## src/rtl/gcbp_pkg.sv

```systemverilog
// Shared definitions for the GCBP 4x4 subimage BRAM array: sizes, read-sequencer
// FSM encoding, stream tag layout and the BRAM one-hot decode.
package gcbp_pkg;

    localparam int GCBP_NUM_BRAMS  = 16;
    localparam int GCBP_SUBIMG_DIM = 4;
    localparam int GCBP_IDX_W      = $clog2(GCBP_NUM_BRAMS);
    localparam int GCBP_TAG_W      = $clog2(GCBP_SUBIMG_DIM);

    typedef enum logic [1:0] {
        IDLE  = 2'd0,
        READ  = 2'd1,
        DRAIN = 2'd2,
        DONE  = 2'd3
    } gcbp_rd_state_e;

    typedef struct packed {
        logic [GCBP_TAG_W-1:0] vert;
        logic [GCBP_TAG_W-1:0] hori;
        logic                  sub_last;
        logic                  last;
    } gcbp_rd_tag_t;

    function automatic logic [GCBP_NUM_BRAMS-1:0] gcbp_onehot(input logic [GCBP_IDX_W-1:0] idx);
        logic [GCBP_NUM_BRAMS-1:0] r_vec;
        r_vec      = '0;
        r_vec[idx] = 1'b1;
        return r_vec;
    endfunction

endpackage

```

## src/rtl/gcbp_skid_fifo2.sv

```systemverilog
// Two-entry FIFO used as the skid buffer behind the BRAM read port; a push and a
// pop in the same cycle are accepted even when full.
module gcbp_skid_fifo2 #(
    parameter int WIDTH = 8
) (
    input  logic             i_clk,
    input  logic             i_rst,
    input  logic             i_push,
    input  logic [WIDTH-1:0] i_data,
    input  logic             i_pop,
    output logic [WIDTH-1:0] o_data,
    output logic [1:0]       o_count,
    output logic             o_full,
    output logic             o_empty
);

    logic [WIDTH-1:0] r_mem [2];
    logic             r_wr_ptr;
    logic             r_rd_ptr;
    logic [1:0]       r_count;
    logic             w_push;
    logic             w_pop;

    assign w_pop  = i_pop && (r_count != 2'd0);
    assign w_push = i_push && ((r_count != 2'd2) || w_pop);

    // NOTE: the two storage words are reset too, so the head reads 0 out of reset.
    // NOTE: sequential state uses <= so every register sees pre-edge values.
    always_ff @(posedge i_clk or posedge i_rst) begin
        if (i_rst) begin
            r_mem[0] <= '0;
            r_mem[1] <= '0;
            r_wr_ptr <= 1'b0;
            r_rd_ptr <= 1'b0;
            r_count  <= 2'd0;
        end else begin
            if (w_push) begin
                r_mem[r_wr_ptr] <= i_data;
                r_wr_ptr        <= ~r_wr_ptr;
            end
            if (w_pop) begin
                r_rd_ptr <= ~r_rd_ptr;
            end
            case ({w_push, w_pop})
                2'b10:   r_count <= r_count + 2'd1;
                2'b01:   r_count <= r_count - 2'd1;
                default: r_count <= r_count;
            endcase
        end
    end

    assign o_data  = r_mem[r_rd_ptr];
    assign o_count = r_count;
    assign o_full  = (r_count == 2'd2);
    assign o_empty = (r_count == 2'd0);

endmodule

```

## src/rtl/gcbp_bram_read_sequencer.sv

```systemverilog
// Streams all 16 subimage BRAMs (index order, then word order) onto a tagged
// valid/ready stream. Optional o_stall_cnt is enabled by GCBP_RD_STALL_CNT_EN.
module gcbp_bram_read_sequencer
    import gcbp_pkg::*;
#(
    parameter int DATA_W         = 32,
    parameter int ADDR_W         = 9,
    parameter int WORDS_PER_BRAM = 512
) (
    input  logic                             i_clk,
    input  logic                             i_rst,
    input  logic                             i_start,
    output logic                             o_busy,
    output logic                             o_done,
    output logic [GCBP_NUM_BRAMS-1:0]        o_bram_array_enb,
    output logic [ADDR_W-1:0]                o_bram_addrb,
    input  logic [GCBP_NUM_BRAMS*DATA_W-1:0] i_bram_array_doutb,
    output logic [DATA_W-1:0]                o_data,
    output logic [1:0]                       o_vert_subimage_cnt,
    output logic [1:0]                       o_hori_subimage_cnt,
    output logic                             o_sub_last,
    output logic                             o_last,
    output logic                             o_valid,
`ifdef GCBP_RD_STALL_CNT_EN
    output logic [15:0]                      o_stall_cnt,
`endif
    input  logic                             i_ready
);

    localparam int                    TAG_W       = $bits(gcbp_rd_tag_t);
    localparam int                    FIFO_W      = DATA_W + TAG_W;
    localparam logic [ADDR_W-1:0]     LP_ADDR_LAST = ADDR_W'(WORDS_PER_BRAM - 1);
    localparam logic [GCBP_IDX_W-1:0] LP_IDX_LAST  = GCBP_IDX_W'(GCBP_NUM_BRAMS - 1);

    gcbp_rd_state_e          r_state;
    gcbp_rd_state_e          w_next_state;
    logic [GCBP_IDX_W-1:0]   r_idx;
    logic [ADDR_W-1:0]       r_addr;
    logic                    r_inflight;
    logic [GCBP_IDX_W-1:0]   r_idx_d;
    gcbp_rd_tag_t            r_cap_tag;

    logic                    w_issue;
    logic                    w_start_acc;
    logic                    w_addr_last;
    logic                    w_idx_last;
    logic                    w_has_credit;
    logic                    w_fifo_drained;
    logic                    w_pop;
    logic [FIFO_W-1:0]       w_fifo_din;
    logic [FIFO_W-1:0]       w_fifo_dout;
    logic [1:0]              w_fifo_count;
    logic                    w_fifo_full;
    logic                    w_fifo_empty;
    gcbp_rd_tag_t            w_head_tag;
    logic [DATA_W-1:0]       w_bram_words [GCBP_NUM_BRAMS];

    assign w_addr_last = (r_addr == LP_ADDR_LAST);
    assign w_idx_last  = (r_idx == LP_IDX_LAST);

    // A slot freed by this cycle's pop can be claimed by this cycle's read,
    // which keeps one word per cycle flowing with i_ready held high.
    assign w_has_credit   = w_pop || (!w_fifo_full && !((w_fifo_count == 2'd1) && r_inflight));
    assign w_fifo_drained = w_fifo_empty || ((w_fifo_count == 2'd1) && w_pop);

    always_ff @(posedge i_clk or posedge i_rst) begin
        if (i_rst) begin
            r_state <= IDLE;
        end else begin
            r_state <= w_next_state;
        end
    end

    // NOTE: every output of this block gets a default first, so no latch is inferred.
    always_comb begin
        w_next_state = r_state;
        w_issue      = 1'b0;
        w_start_acc  = 1'b0;
        o_busy       = 1'b0;
        o_done       = 1'b0;
        case (r_state)
            IDLE: begin
                if (i_start) begin
                    w_start_acc  = 1'b1;
                    w_next_state = READ;
                end
            end
            READ: begin
                o_busy  = 1'b1;
                w_issue = w_has_credit;
                if (w_issue && w_addr_last && w_idx_last) begin
                    w_next_state = DRAIN;
                end
            end
            DRAIN: begin
                o_busy = 1'b1;
                if (!r_inflight && w_fifo_drained) begin
                    w_next_state = DONE;
                end
            end
            DONE: begin
                o_done       = 1'b1;
                w_next_state = IDLE;
            end
            default: w_next_state = IDLE;
        endcase
    end

    assign o_bram_array_enb = w_issue ? gcbp_onehot(r_idx) : '0;
    assign o_bram_addrb     = r_addr;

    always_ff @(posedge i_clk or posedge i_rst) begin
        if (i_rst) begin
            r_idx  <= '0;
            r_addr <= '0;
        end else if (w_start_acc) begin
            r_idx  <= '0;
            r_addr <= '0;
        end else if (w_issue) begin
            if (w_addr_last) begin
                r_addr <= '0;
                if (!w_idx_last) begin
                    r_idx <= r_idx + 1'b1;
                end
            end else begin
                r_addr <= r_addr + 1'b1;
            end
        end
    end

    // Tags and flags travel one cycle behind the read, alongside the BRAM data.
    always_ff @(posedge i_clk or posedge i_rst) begin
        if (i_rst) begin
            r_inflight <= 1'b0;
            r_idx_d    <= '0;
            r_cap_tag  <= '0;
        end else begin
            r_inflight <= w_issue;
            if (w_issue) begin
                r_idx_d   <= r_idx;
                r_cap_tag <= '{vert:     r_idx[3:2],
                               hori:     r_idx[1:0],
                               sub_last: w_addr_last,
                               last:     w_addr_last && w_idx_last};
            end
        end
    end

    always_comb begin
        for (int k = 0; k < GCBP_NUM_BRAMS; k++) begin
            w_bram_words[k] = i_bram_array_doutb[k*DATA_W +: DATA_W];
        end
    end

    assign w_fifo_din = {w_bram_words[r_idx_d], r_cap_tag};

    gcbp_skid_fifo2 #(
        .WIDTH (FIFO_W)
    ) u_skid_fifo (
        .i_clk   (i_clk),
        .i_rst   (i_rst),
        .i_push  (r_inflight),
        .i_data  (w_fifo_din),
        .i_pop   (w_pop),
        .o_data  (w_fifo_dout),
        .o_count (w_fifo_count),
        .o_full  (w_fifo_full),
        .o_empty (w_fifo_empty)
    );

    assign o_valid             = !w_fifo_empty;
    assign w_pop               = o_valid && i_ready;
    assign w_head_tag          = gcbp_rd_tag_t'(w_fifo_dout[TAG_W-1:0]);
    assign o_data              = w_fifo_dout[FIFO_W-1:TAG_W];
    assign o_vert_subimage_cnt = w_head_tag.vert;
    assign o_hori_subimage_cnt = w_head_tag.hori;
    assign o_sub_last          = w_head_tag.sub_last;
    assign o_last              = w_head_tag.last;

`ifdef GCBP_RD_STALL_CNT_EN
    logic [15:0] r_stall_cnt;

    always_ff @(posedge i_clk or posedge i_rst) begin
        if (i_rst) begin
            r_stall_cnt <= '0;
        end else if (w_start_acc) begin
            r_stall_cnt <= '0;
        end else if (o_valid && !i_ready && (r_stall_cnt != 16'hFFFF)) begin
            r_stall_cnt <= r_stall_cnt + 16'd1;
        end
    end

    assign o_stall_cnt = r_stall_cnt;
`endif

endmodule
```

## config.mk

```make
export PLATFORM = asap7
export DESIGN_NAME = gcbp_bram_read_sequencer
export DESIGN_NICKNAME = d
export VERILOG_FILES = /design/src/rtl/gcbp_pkg.sv /design/src/rtl/gcbp_skid_fifo2.sv /design/src/rtl/gcbp_bram_read_sequencer.sv
export SDC_FILE = /design/constraint.sdc
export NUM_CORES = 1
export LEC_CHECK = 0
export BUFFER_PORTS_ARGS = -buffer_cell BUFx2_ASAP7_75t_R
export CAP_MARGIN = 20
export CORE_MARGIN = 1.2
export CORE_UTILIZATION = 50
export CORNER = WC
export CTS_BUF_LIST = BUFx4_ASAP7_75t_R
export CTS_CLUSTER_SIZE = 12
export DETAILED_ROUTE_END_ITERATION = 6
export GPL_TIMING_DRIVEN = 0
export PLACE_DENSITY = 0.86
export RECOVER_POWER = 25
export SYNTH_ARGS = -nofsm -noshare
export SYNTH_HDL_FRONTEND = slang
export SYNTH_SLANG_ARGS = --single-unit
```

## constraint.sdc

```tcl
# times in ps, capacitances in fF
create_clock -name i_clk -period 1020 [get_ports i_clk]
set_input_delay 153 -clock i_clk [delete_from_list [all_inputs] [get_ports i_clk]]
set_output_delay 153 -clock i_clk [all_outputs]
set_load 1 [all_outputs]
```

==> key figures, run 1 <==
Status
  – Status: complete, but fails checks
  – Violated checks: slew limit

Flow run
  – MaxCap Viol Count: 0

Placed design
  – Port Buffers: 580
  – Hpwl dp: just over 6 mm
  – Routability Congestion: 0.704
  – Inst Count DP: 2257

Logic synthesis
  – Main synth FF type: DFFASRHQNx1
  – Simple-gate share of the synthesized area: 0.248
  – Adder-cell share of the synthesized area: 0
  – XOR/XNOR Fraction of Synth Area: 0.00391
  – Synth Register Bits: 102
  – Avg Cell Area, Syn: approximately 0.11 um^2
  – Post-synthesis sequential area ratio: 0.236
  – Mapped cell area: 164 um^2
  – Synth cell types: 37
  – Largest family of logic cells by synthesized area: compound AO/OA/AOI/OAI gates
  – Post-synthesis async set-or-reset flop share: 1.00
  – Compound-Gate Fraction of Synth Area: 0.404
  – YS warnings: 1
  – Post-Syn Instances: 1442

Floorplan
  – Ports: about 580
  – Initial Util: 0.511
  – Die X: 20.5 um
  – Die area: 421 um^2
  – Die H: 20.5 um
  – Cell Rows: 66
  – Core area: 321 um^2

Critical path
  – Reg2Reg Launch Point: r_idx_d[0]
  – Critical Path AT: 559 ps
  – Crit end category: output pin
  – Setup CP Type: reg -> out
  – CP startpoint kind: register
  – Worst R2R End: u_skid_fifo.r_mem[6]
  – Worst path required time: a little under 900 ps
  – CP Max Fanout: 10
  – R2R Setup Slk: roughly 460 ps
  – Depth of the most critical reg-to-reg path: 8

CTS
  – Cts hold-fix bufs: 0
  – Clock-pin slew on the worst setup and hold paths: 49 ps
  – CTS tree: built
  – Cts repair resizes: 0
  – CTS HTree Levels: 3
  – Clock Path Buffers: 2
  – Post-CTS Setup Inserts: 0
  – Clock latency on the worst-skew pair: 101 ps
  – CTS buffer count: 9
  – Root buf cell: BUFx4
  – Sink Count: 102

Pwr
  – Maximum vdd drop: 1.82 mV
  – Int Pwr: 0.529 mW
  – Logic pwr share: 0.748
  – Switching Share: 0.455
  – Power per Cell Area: between 4000 and 5000 nW/um^2
  – Psw: roughly 0.44 mW
  – Pleak: 2280 nW
  – Part of the power in registers: 0.199
  – Clock power frac: 0.053

STA
  – Final Skew: 8.64 ps
  – Final setup fails: 0
  – Final Critical Period: around 700 ps
  – Final period util: 0.698
  – Max-slew violations: 36
  – TNS Setup: 0 ps
  – RSZ-0062 raised after global routing: no
  – Tightest Pin Transition: 457 ps
  – Fmax: 1400 MHz
  – Worst slew margin: -0.429
  – Final hold vios: 0

Finish
  – Nets: 2652
  – Share of cells above drive strength 1: 0.567
  – Fin cells: 2273
  – Diode count: 0
  – Area grow syn2layout: 32.4%

Hold path
  – Hold Crit Class: reg -> reg
  – Hold depth: 1
  – Hold Path Sink: u_skid_fifo.r_mem[5]
  – Hold path start: u_skid_fifo.r_mem[5]

GRT
  – GR Util All Layers: 0.197
  – Vias in the first global route: 16100
  – Largest net degree at the start of global routing: 37
  – Global route total overflow: 0
  – First-pass GRT wire length: just under 10 mm

Drt
  – WL/cell: 3.14 um
  – Vias per cell: 7.82
  – Antenna-violating nets left: 0
  – DRC Markers: 0
  – DR iter-0 viols: 557
  – Routed Wire Length: 7.13 mm
  – Via count: 17800
  – TritonRoute pass-1 iters: 4
[power groups by stage]
stage / Combinational, mW / Sequential (mW) / Clock [mW]
6_report: 0.728 / 0.194 / 0.0521
5_1_grt: 0.749 / 0.196 / 0.0545
4_1_cts: 0.716 / 0.193 / 0.0515
3_5_place_dp: 0.714 / 0.196 / 0
3_3_place_gp: 0.705 / 0.196 / 0
2_1_floorplan: 0.549 / 0.193 / 0
[logic make-up (layout without fill, tap and decap cells)]
family                 after synthesis  in the layout
other                                1            102
XOR/XNOR                             4              4
buffers and inverters              313            911
flip-flops                         102            102
AO/OA/AOI/OAI                      561            561
AND/OR/NAND/NOR                    461            461
[critical path: stages, from the launching register on]
cell	delay (ps)
DFFASRHQNx1	132
INVx1	48
OR3x1	43
AO21x1	56
NAND2x1	35
INVx2	45
AND5x1	68
BUFx2	31
[per-layer routing]
layer	global-route usage	vias up	routed length, um
M7	0.00136	-	5
M2	0.395	8790	1920
M4	0.163	479	1740
M3	0.335	2213	2850
M1	-	6235	-
M6	0.0107	6	72
M5	0.0821	41	537
[how the worst max path moves through the flow]
stage	from	to	slack (ps)	depth (start not counted)
after global placement	i_rst	u_skid_fifo.r_mem[18]	257	2
final	u_skid_fifo.o_count[1]	o_bram_array_enb[8]	308	7
after detailed placement	u_skid_fifo.o_count[1]	o_bram_array_enb[8]	436	7
after global routing	u_skid_fifo.o_count[1]	o_bram_array_enb[8]	290	7
after floorplan	i_rst	o_bram_addrb[0]	388	1
after CTS	u_skid_fifo.o_count[1]	o_bram_array_enb[4]	312	7
[synthesized netlist by cell type, types with 6 or more instances]
| library cell | count | area (um^2) |
|---|---|---|
| OA22x2 | 12 | 1.75 |
| OA221x2 | 17 | 3.97 |
| OAI22x1 | 22 | 3.21 |
| AO221x1 | 42 | 6.12 |
| NAND2x1 | 226 | 19.8 |
| AND2x2 | 75 | 6.56 |
| AND4x1 | 7 | 0.714 |
| BUFx2 | 123 | 8.97 |
| OA211x2 | 117 | 13.6 |
| AO22x1 | 7 | 0.919 |
| NOR2x1 | 18 | 1.57 |
| AND3x1 | 19 | 1.66 |
| AO21x1 | 70 | 6.12 |
| OAI21x1 | 97 | 11.3 |
| OA21x2 | 156 | 15.9 |
| AOI21x1 | 6 | 0.700 |
| BUFx3 | 11 | 0.962 |
| DFFASRHQNx1 | 102 | 38.7 |
| OR2x2 | 87 | 7.61 |
| OR3x1 | 19 | 1.66 |
| INVx1 | 175 | 7.65 |
| AO32x1 | 7 | 0.816 |
[area by class of cell]
cell class | instances | area, um^2
Timing Repair Buffer | 582 | 42.4
Clock inverter | 7 | 1.63
Inverter | 179 | 7.89
Sequential cell | 102 | 38.7
Tap cell | 132 | 3.85
Clock buffer | 9 | 0.919
Buffer | 134 | 9.93
Multi-Input combinational cell | 1026 | 108
Tie cell | 102 | 4.46
Fill cell | 1768 | 104
[cells in the final DEF (no fill, tap or decap), types with 4 or more instances in the layout]
cell and instances:
OA22x2 12, OA221x2 17, AND2x2 75, AO221x1 42, INVx2 4, NAND2x1 226
OA21x2 156, BUFx2 705, TIEHIx1 102, AND4x1 7, AO21x1 70, AO31x2 4
AND3x1 19, AO32x1 7, AOI21x1 6, BUFx3 11, OR2x2 87, INVx1 175
AO22x1 7, BUFx4 9, DFFASRHQNx1 102, OA211x2 117, OAI21x1 97, NOR2x1 18
OR3x1 19, OAI22x1 22
[metrics by stage]
step	util	setup WS, ps	hold WS (ps)	power [mW]	cell area (um^2)
final	0.676	308	83.0	0.974	217
after global routing	0.676	290	87.2	1.00	217
after CTS	0.678	312	74.3	0.961	218
after detailed placement	0.670	436	83.9	0.910	215
after global placement	0.668	257	84.1	0.901	215
after floorplan	-	388	80.7	0.742	169
[registers in the layout, summed over array words and instances (netlist names), 2 cells and up]
signal	flops
u_skid_fifo.r_mem	76
o_bram_addrb	9
r_idx	4
r_idx_d	4
r_cap_tag	2
r_state	2
u_skid_fifo.o_count	2
(Power assumes the default switching activity.)
==> run 2, diff against run 1 <==
==> constraint.sdc (replaced) <==
# times in ps, capacitances in fF
create_clock -name i_clk -period 685 [get_ports i_clk]
set_input_delay 102.75 -clock i_clk [delete_from_list [all_inputs] [get_ports i_clk]]
set_output_delay 102.75 -clock i_clk [all_outputs]
set_load 1 [all_outputs]
==> key figures, run 2 (synthesis gave the netlist of run 1 again) <==
Drt
  – DRC Markers: 0
  – DR iter-0 viols: 584
  – Via count: between 15000 and 20000
  – Routed Wire Length: 7.14 mm
  – Antenna-violating nets left: 0
  – WL/cell: 3.14 um
  – TritonRoute pass-1 iters: 4
  – Vias per cell: 7.84

STA
  – RSZ-0062 raised after global routing: no
  – Final period util: 0.965
  – Final setup fails: 0
  – Fmax: 1510 MHz
  – Max-slew violations: 36
  – Worst hold slack: roughly 55 ps
  – Worst slew margin: -0.448
  – Final Skew: 8.19 ps
  – Final hold vios: 0
  – Tightest Pin Transition: 463 ps
  – TNS Setup: 0 ps
  – Final Critical Period: 661 ps

Flow run
  – MaxCap Viol Count: 0

Floorplan
  – Core area: 321 um^2
  – Initial Util: 0.511
  – Die H: 20.5 um
  – Die X: 20.5 um
  – Ports: 582
  – Cell Rows: 66
  – Die area: 421 um^2

Status
  – Violated checks: slew limit
  – Status: complete, but fails checks

Pwr
  – Maximum vdd drop: 2.71 mV
  – Power Total: 1.45 mW
  – Power per Cell Area: ~6700 nW/um^2
  – Pleak: 2280 nW

Critical path
  – CP startpoint kind: register
  – Crit end category: output pin
  – CP Max Fanout: 9
  – Critical Path AT: 559 ps
  – Worst path required time: 582 ps
  – Setup CP Type: reg -> out
  – Depth of the most critical reg-to-reg path: 8
  – Reg2Reg Launch Point: r_idx_d[0]
  – CP Launch Point: u_skid_fifo.o_count[1]
  – Worst R2R End: u_skid_fifo.r_mem[36]
  – R2R Setup Slk: 123 ps
  – Worst Setup EP: o_bram_array_enb[4]

Finish
  – Commonest non-fill, non-tap cell in the layout: BUFx2
  – Most frequent cells in the layout: BUFx2, NAND2x1, INVx1
  – Layout fillers: 1768
  – Area grow syn2layout: 32.6%
  – Nets: around 2700
  – Share of cells above drive strength 1: 0.567
  – Reg with most FFs: u_skid_fifo.r_mem
  – Diode count: 0
  – Largest register FFs: 76
  – Design area: roughly 220 um^2

CTS
  – Clock Path Buffers: 2
  – Post-CTS Setup Inserts: 0
  – Cts hold-fix bufs: 0
  – Clock-pin slew on the worst setup and hold paths: 49 ps
  – Sink Count: 102
  – CTS tree: built
  – CTS HTree Levels: 3
  – Root buf cell: BUFx4
  – CTS buffer count: 9
  – Cts repair resizes: 0
  – Clock latency on the worst-skew pair: 102 ps

Placed design
  – Placement Cell Area: 215 um^2
  – Hpwl dp: 6.11 mm
  – Port Buffers: 580
  – Routability Congestion: 0.704

Hold path
  – Hold Crit Class: in -> reg

GRT
  – First-pass GRT wire length: 9.77 mm
  – Vias in the first global route: 16100
  – Global route total overflow: 0
  – Largest net degree at the start of global routing: 37
  – GR Util All Layers: 0.197
[run 2: cell types whose count changed in the layout (fill, tap and decap cells not counted)]
cell	previous run	this run
BUFx16f	0	1
BUFx2	705	704
[run 2: metal layers]
metal / part of all wire / GRT usage / wire [um] / vias to the layer above
M1: - / - / - / 6235
M2: 0.27 / 0.395 / 1940 / 8812
M3: 0.40 / 0.335 / 2850 / 2219
M4: 0.25 / 0.163 / 1760 / 501
M5: 0.075 / 0.0821 / 532 / 34
M6: 0.0076 / 0.0107 / 54 / 8
M7: 0.00084 / 0.00136 / 6 / -
[run 2: worst min-delay path by stage]
stage | start | endpoint | slack (ps) | cells past startpoint
final | i_start | r_state[0] | 55 | 4
after global routing | i_start | r_state[0] | 51 | 4
after CTS | i_rst | r_state[0] | 24 | 2
after detailed placement | u_skid_fifo.r_mem[5] | u_skid_fifo.r_mem[5] | 84 | 1
after global placement | u_skid_fifo.r_mem[5] | u_skid_fifo.r_mem[5] | 84 | 1
after floorplan | u_skid_fifo.r_mem[5] | u_skid_fifo.r_mem[5] | 81 | 1
[run 2: stage by stage]
stage | util | instances | setup slack (ps)
global placement | 0.668 | 2255 | -27.8
global route | 0.677 | 2273 | 5.19
detailed placement | 0.670 | 2257 | 151
CTS | 0.678 | 2273 | 26.9
finish | 0.677 | 2273 | 23.7
floorplan | - | 1543 | 104
[run 2: power breakdown]
group / leakage, nW / internal [mW] / total, mW / switching, mW
Combinational: 1990 / 0.524 / 1.08 / 0.559
Sequential: 261 / 0.239 / 0.288 / 0.0490
Clock: 28.1 / 0.0251 / 0.0776 / 0.0525
Total: 2280 / 0.788 / 1.45 / 0.660
[run 2: worst max-delay path, stage by stage (launching register included)]
cell and delay [ps]:
DFFASRHQNx1 132, INVx1 48, OR3x1 43, AO21x1 55, AND3x1 48, BUFx2 48
AND4x1 52, BUFx2 30
[run 2: area by class of cell]
type | instances | area, um^2 | area share
multi-input combinational | 1026 | 108 | 0.494
timing repair buffer | 582 | 42.7 | 0.196
sequential | 102 | 38.7 | 0.178
buffer | 134 | 9.93 | 0.0456
inverter | 179 | 7.89 | 0.0362
tie | 102 | 4.46 | 0.0205
tap | 132 | 3.85 | 0.0177
clock inverter | 7 | 1.63 | 0.00750
clock buffer | 9 | 0.919 | 0.00422
==> run 3, diff against run 2 <==
--- a/config.mk
+++ b/config.mk
@@ -14,8 +14,10 @@
 export CTS_CLUSTER_SIZE = 12
 export DETAILED_ROUTE_END_ITERATION = 6
 export GPL_TIMING_DRIVEN = 0
-export PLACE_DENSITY = 0.86
+export PLACE_DENSITY = 0.84
 export RECOVER_POWER = 25
 export SYNTH_ARGS = -nofsm -noshare
 export SYNTH_HDL_FRONTEND = slang
+export SYNTH_HIERARCHICAL = 1
+export SYNTH_MINIMUM_KEEP_SIZE = 0
 export SYNTH_SLANG_ARGS = --single-unit
==> key figures, run 3 <==
Status
  – Status: complete, but fails checks
  – Violated checks: slew limit

Finish
  – Share of cells above drive strength 1: 0.577
  – Most frequent cells in the layout: BUFx2, INVx1, OA211x2
  – Layout fillers: 2113
  – Largest register FFs: 76
  – Fin cells: 2547
  – Reg with most FFs: u_skid_fifo/r_mem
  – Commonest non-fill, non-tap cell in the layout: BUFx2
  – Area grow syn2layout: 28.5%
  – Diode count: 0
  – Nets: 2919

Drt
  – Routed Wire Length: just under 8 mm
  – DRC Markers: 0
  – Vias per cell: 7.81
  – DR iter-0 viols: just over 600
  – Via count: slightly below 20000
  – WL/cell: 3.03 um
  – Antenna-violating nets left: 0
  – TritonRoute pass-1 iters: 4

Floorplan
  – Die area: approximately 470 um^2
  – Die X: 21.7 um
  – Cell Rows: 70
  – Die H: 21.7 um
  – Core area: around 360 um^2
  – Initial Util: 0.512
  – Ports: 582

STA
  – TNS Setup: 0 ps
  – Final period util: 0.974
  – Final Critical Period: 667 ps
  – RSZ-0062 raised after global routing: no
  – Final setup fails: 0
  – Fmax: 1500 MHz
  – Worst slew margin: -0.0386
  – Final Skew: 10.2 ps
  – Max-slew violations: 26
  – Tightest Pin Transition: 332 ps
  – Final hold vios: 0

Placed design
  – Routability Congestion: 0.667
  – Inst Count DP: 2528
  – Port Buffers: between 500 and 600
  – Hpwl dp: 6.62 mm

Pwr
  – Power per Cell Area: 7940 nW/um^2
  – Psw: 0.820 mW
  – Pleak: between 2000 and 3000 nW
  – Int Pwr: about 1.1 mW
  – Power Total: 1.90 mW
  – Part of the power in registers: 0.156
  – Logic pwr share: 0.806
  – Clock power frac: 0.038
  – Switching Share: 0.432
  – Maximum vdd drop: 3.65 mV

Logic synthesis
  – Simple-gate share of the synthesized area: 0.276
  – Main synth FF type: DFFASRHQNx1
  – Mapped cell area: 186 um^2
  – Post-synth top cells: INVx1, OA211x2, NAND2x1
  – Synth area leader: DFFASRHQNx1
  – Largest family of logic cells by synthesized area: compound AO/OA/AOI/OAI gates
  – Compound-Gate Fraction of Synth Area: 0.328
  – Synth area leaders: DFFASRHQNx1, OA211x2, NAND2x1
  – Post-synth top area share: 0.208
  – Avg Cell Area, Syn: 0.109 um^2
  – Post-synthesis sequential area ratio: 0.208
  – Post-synthesis async set-or-reset flop share: 1.00
  – XOR/XNOR Fraction of Synth Area: 0.00431
  – Most common cell in the synthesized netlist: INVx1
  – YS warnings: 33
  – Adder-cell share of the synthesized area: 0
  – Synth cell types: 41
  – Post-Syn Instances: 1705
  – Synth Register Bits: slightly above 100

Critical path
  – Setup CP Type: reg -> out
  – CP Max Fanout: 10
  – Worst path required time: 582 ps
  – CP startpoint kind: register
  – Crit end category: output pin
  – R2R Setup Slk: between 60 and 70 ps
  – Critical Path AT: approximately 560 ps

GRT
  – First-pass GRT wire length: 11.0 mm
  – Vias in the first global route: 18400
  – Largest net degree at the start of global routing: 34
  – GR Util All Layers: 0.188
  – Global route total overflow: 0

CTS
  – Clock latency on the worst-skew pair: approximately 100 ps
  – Cts hold-fix bufs: 0
  – Clock Path Buffers: 2
  – Sink Count: 102
  – Clock-pin slew on the worst setup and hold paths: 46 ps
  – Root buf cell: BUFx4
  – CTS HTree Levels: 3
  – CTS tree: built
  – CTS buffer count: 9

Hold path
  – Hold Crit Class: in -> reg

Flow run
  – MaxCap Viol Count: 0
==> run 3: changes by cell type after synthesis, moves of 53 or more <==
cell     previous run  this run
OA211x2           117       239
OA21x2            156        43
INVx1             175       261
AO21x1             70       136
AND2x2             75       138
NAND2x1           226       172
OAI21x1            97        44
==> run 3: critical path, cell delays in order, from the launching register on <==
cell	delay [ps]
DFFASRHQNx1	127
BUFx3	48
AND2x2	30
INVx1	11
OA31x2	47
OAI21x1	26
INVx3	30
BUFx3	46
AND4x1	59
BUFx2	37
==> run 3: path summary, 6_finish.rpt <==
path | from | cells after the start | to
min in group asynchronous | i_rst | 2 | o_bram_addrb[6]
hold / removal | i_start | 3 | o_bram_addrb[4]
setup reg to reg | r_idx_d[0] | 10 | u_skid_fifo/r_mem[26]
hold reg to reg | u_skid_fifo/r_mem[75] | 1 | u_skid_fifo/r_mem[75]
setup / recovery | u_skid_fifo/o_count[0] | 9 | o_bram_array_enb[12]
max in group asynchronous | i_rst | 3 | u_skid_fifo/r_mem[25]
==> run 3: area by class of cell <==
cell class / instances / area [um^2] / area share
inverter: 268 / 12.0 / 0.0503
tie: 102 / 4.46 / 0.0187
timing repair buffer: 587 / 42.8 / 0.179
buffer: 217 / 22.0 / 0.0922
sequential: 102 / 38.7 / 0.162
clock inverter: 5 / 0.642 / 0.00268
clock buffer: 10 / 1.02 / 0.00427
multi-input combinational: 1116 / 113 / 0.474
tap: 140 / 4.08 / 0.0171
==> run 3: kinds of logic (layout without fill, tap and decap cells) <==
group | after synthesis | in the layout
AOI/OAI and AO/OA | 542 | 542
xor gates and xnor gates | 5 | 5
buffers and inverters | 485 | 1087
and+or+nand+nor | 569 | 569
other | 2 | 102
DFF | 102 | 102
==> run 3: power groups by stage <==
stage | sequential, mW | clock [mW] | combinational (mW)
finish | 0.296 | 0.0721 | 1.53
global route | 0.300 | 0.0754 | 1.57
CTS | 0.295 | 0.0716 | 1.51
detailed placement | 0.300 | 0 | 1.50
global placement | 0.299 | 0 | 1.48
floorplan | 0.293 | 0 | 1.21
==> run 3: through the flow <==
| step | hold WS (ps) | setup WS [ps] | instance area [um^2] | utilization |
|---|---|---|---|---|
| after floorplan | 81.3 | 156 | 190 | - |
| after global placement | 84.0 | 65.5 | 237 | 0.652 |
| after detailed placement | 85.0 | 59.9 | 238 | 0.654 |
| after CTS | 20.4 | 21.8 | 239 | 0.659 |
| after global routing | 60.4 | 2.80 | 239 | 0.658 |
| final | 62.0 | 17.9 | 239 | 0.658 |
==> run 3: metal layers <==
layer  global-route usage  wire, um
M2                  0.361      2150
M7                      0         0
M5                  0.104       730
M3                  0.365      3460
M6               0.000916         6
M4                 0.0974      1370
==> run 3: what timing repair did <==
action / CTS / global route
setup buffers: 3 / 1
gates cloned: 0 / 0
pin swaps: 1 / 0
resized for setup: 0 / 1
endpoints found under the setup margin: 16 / 1
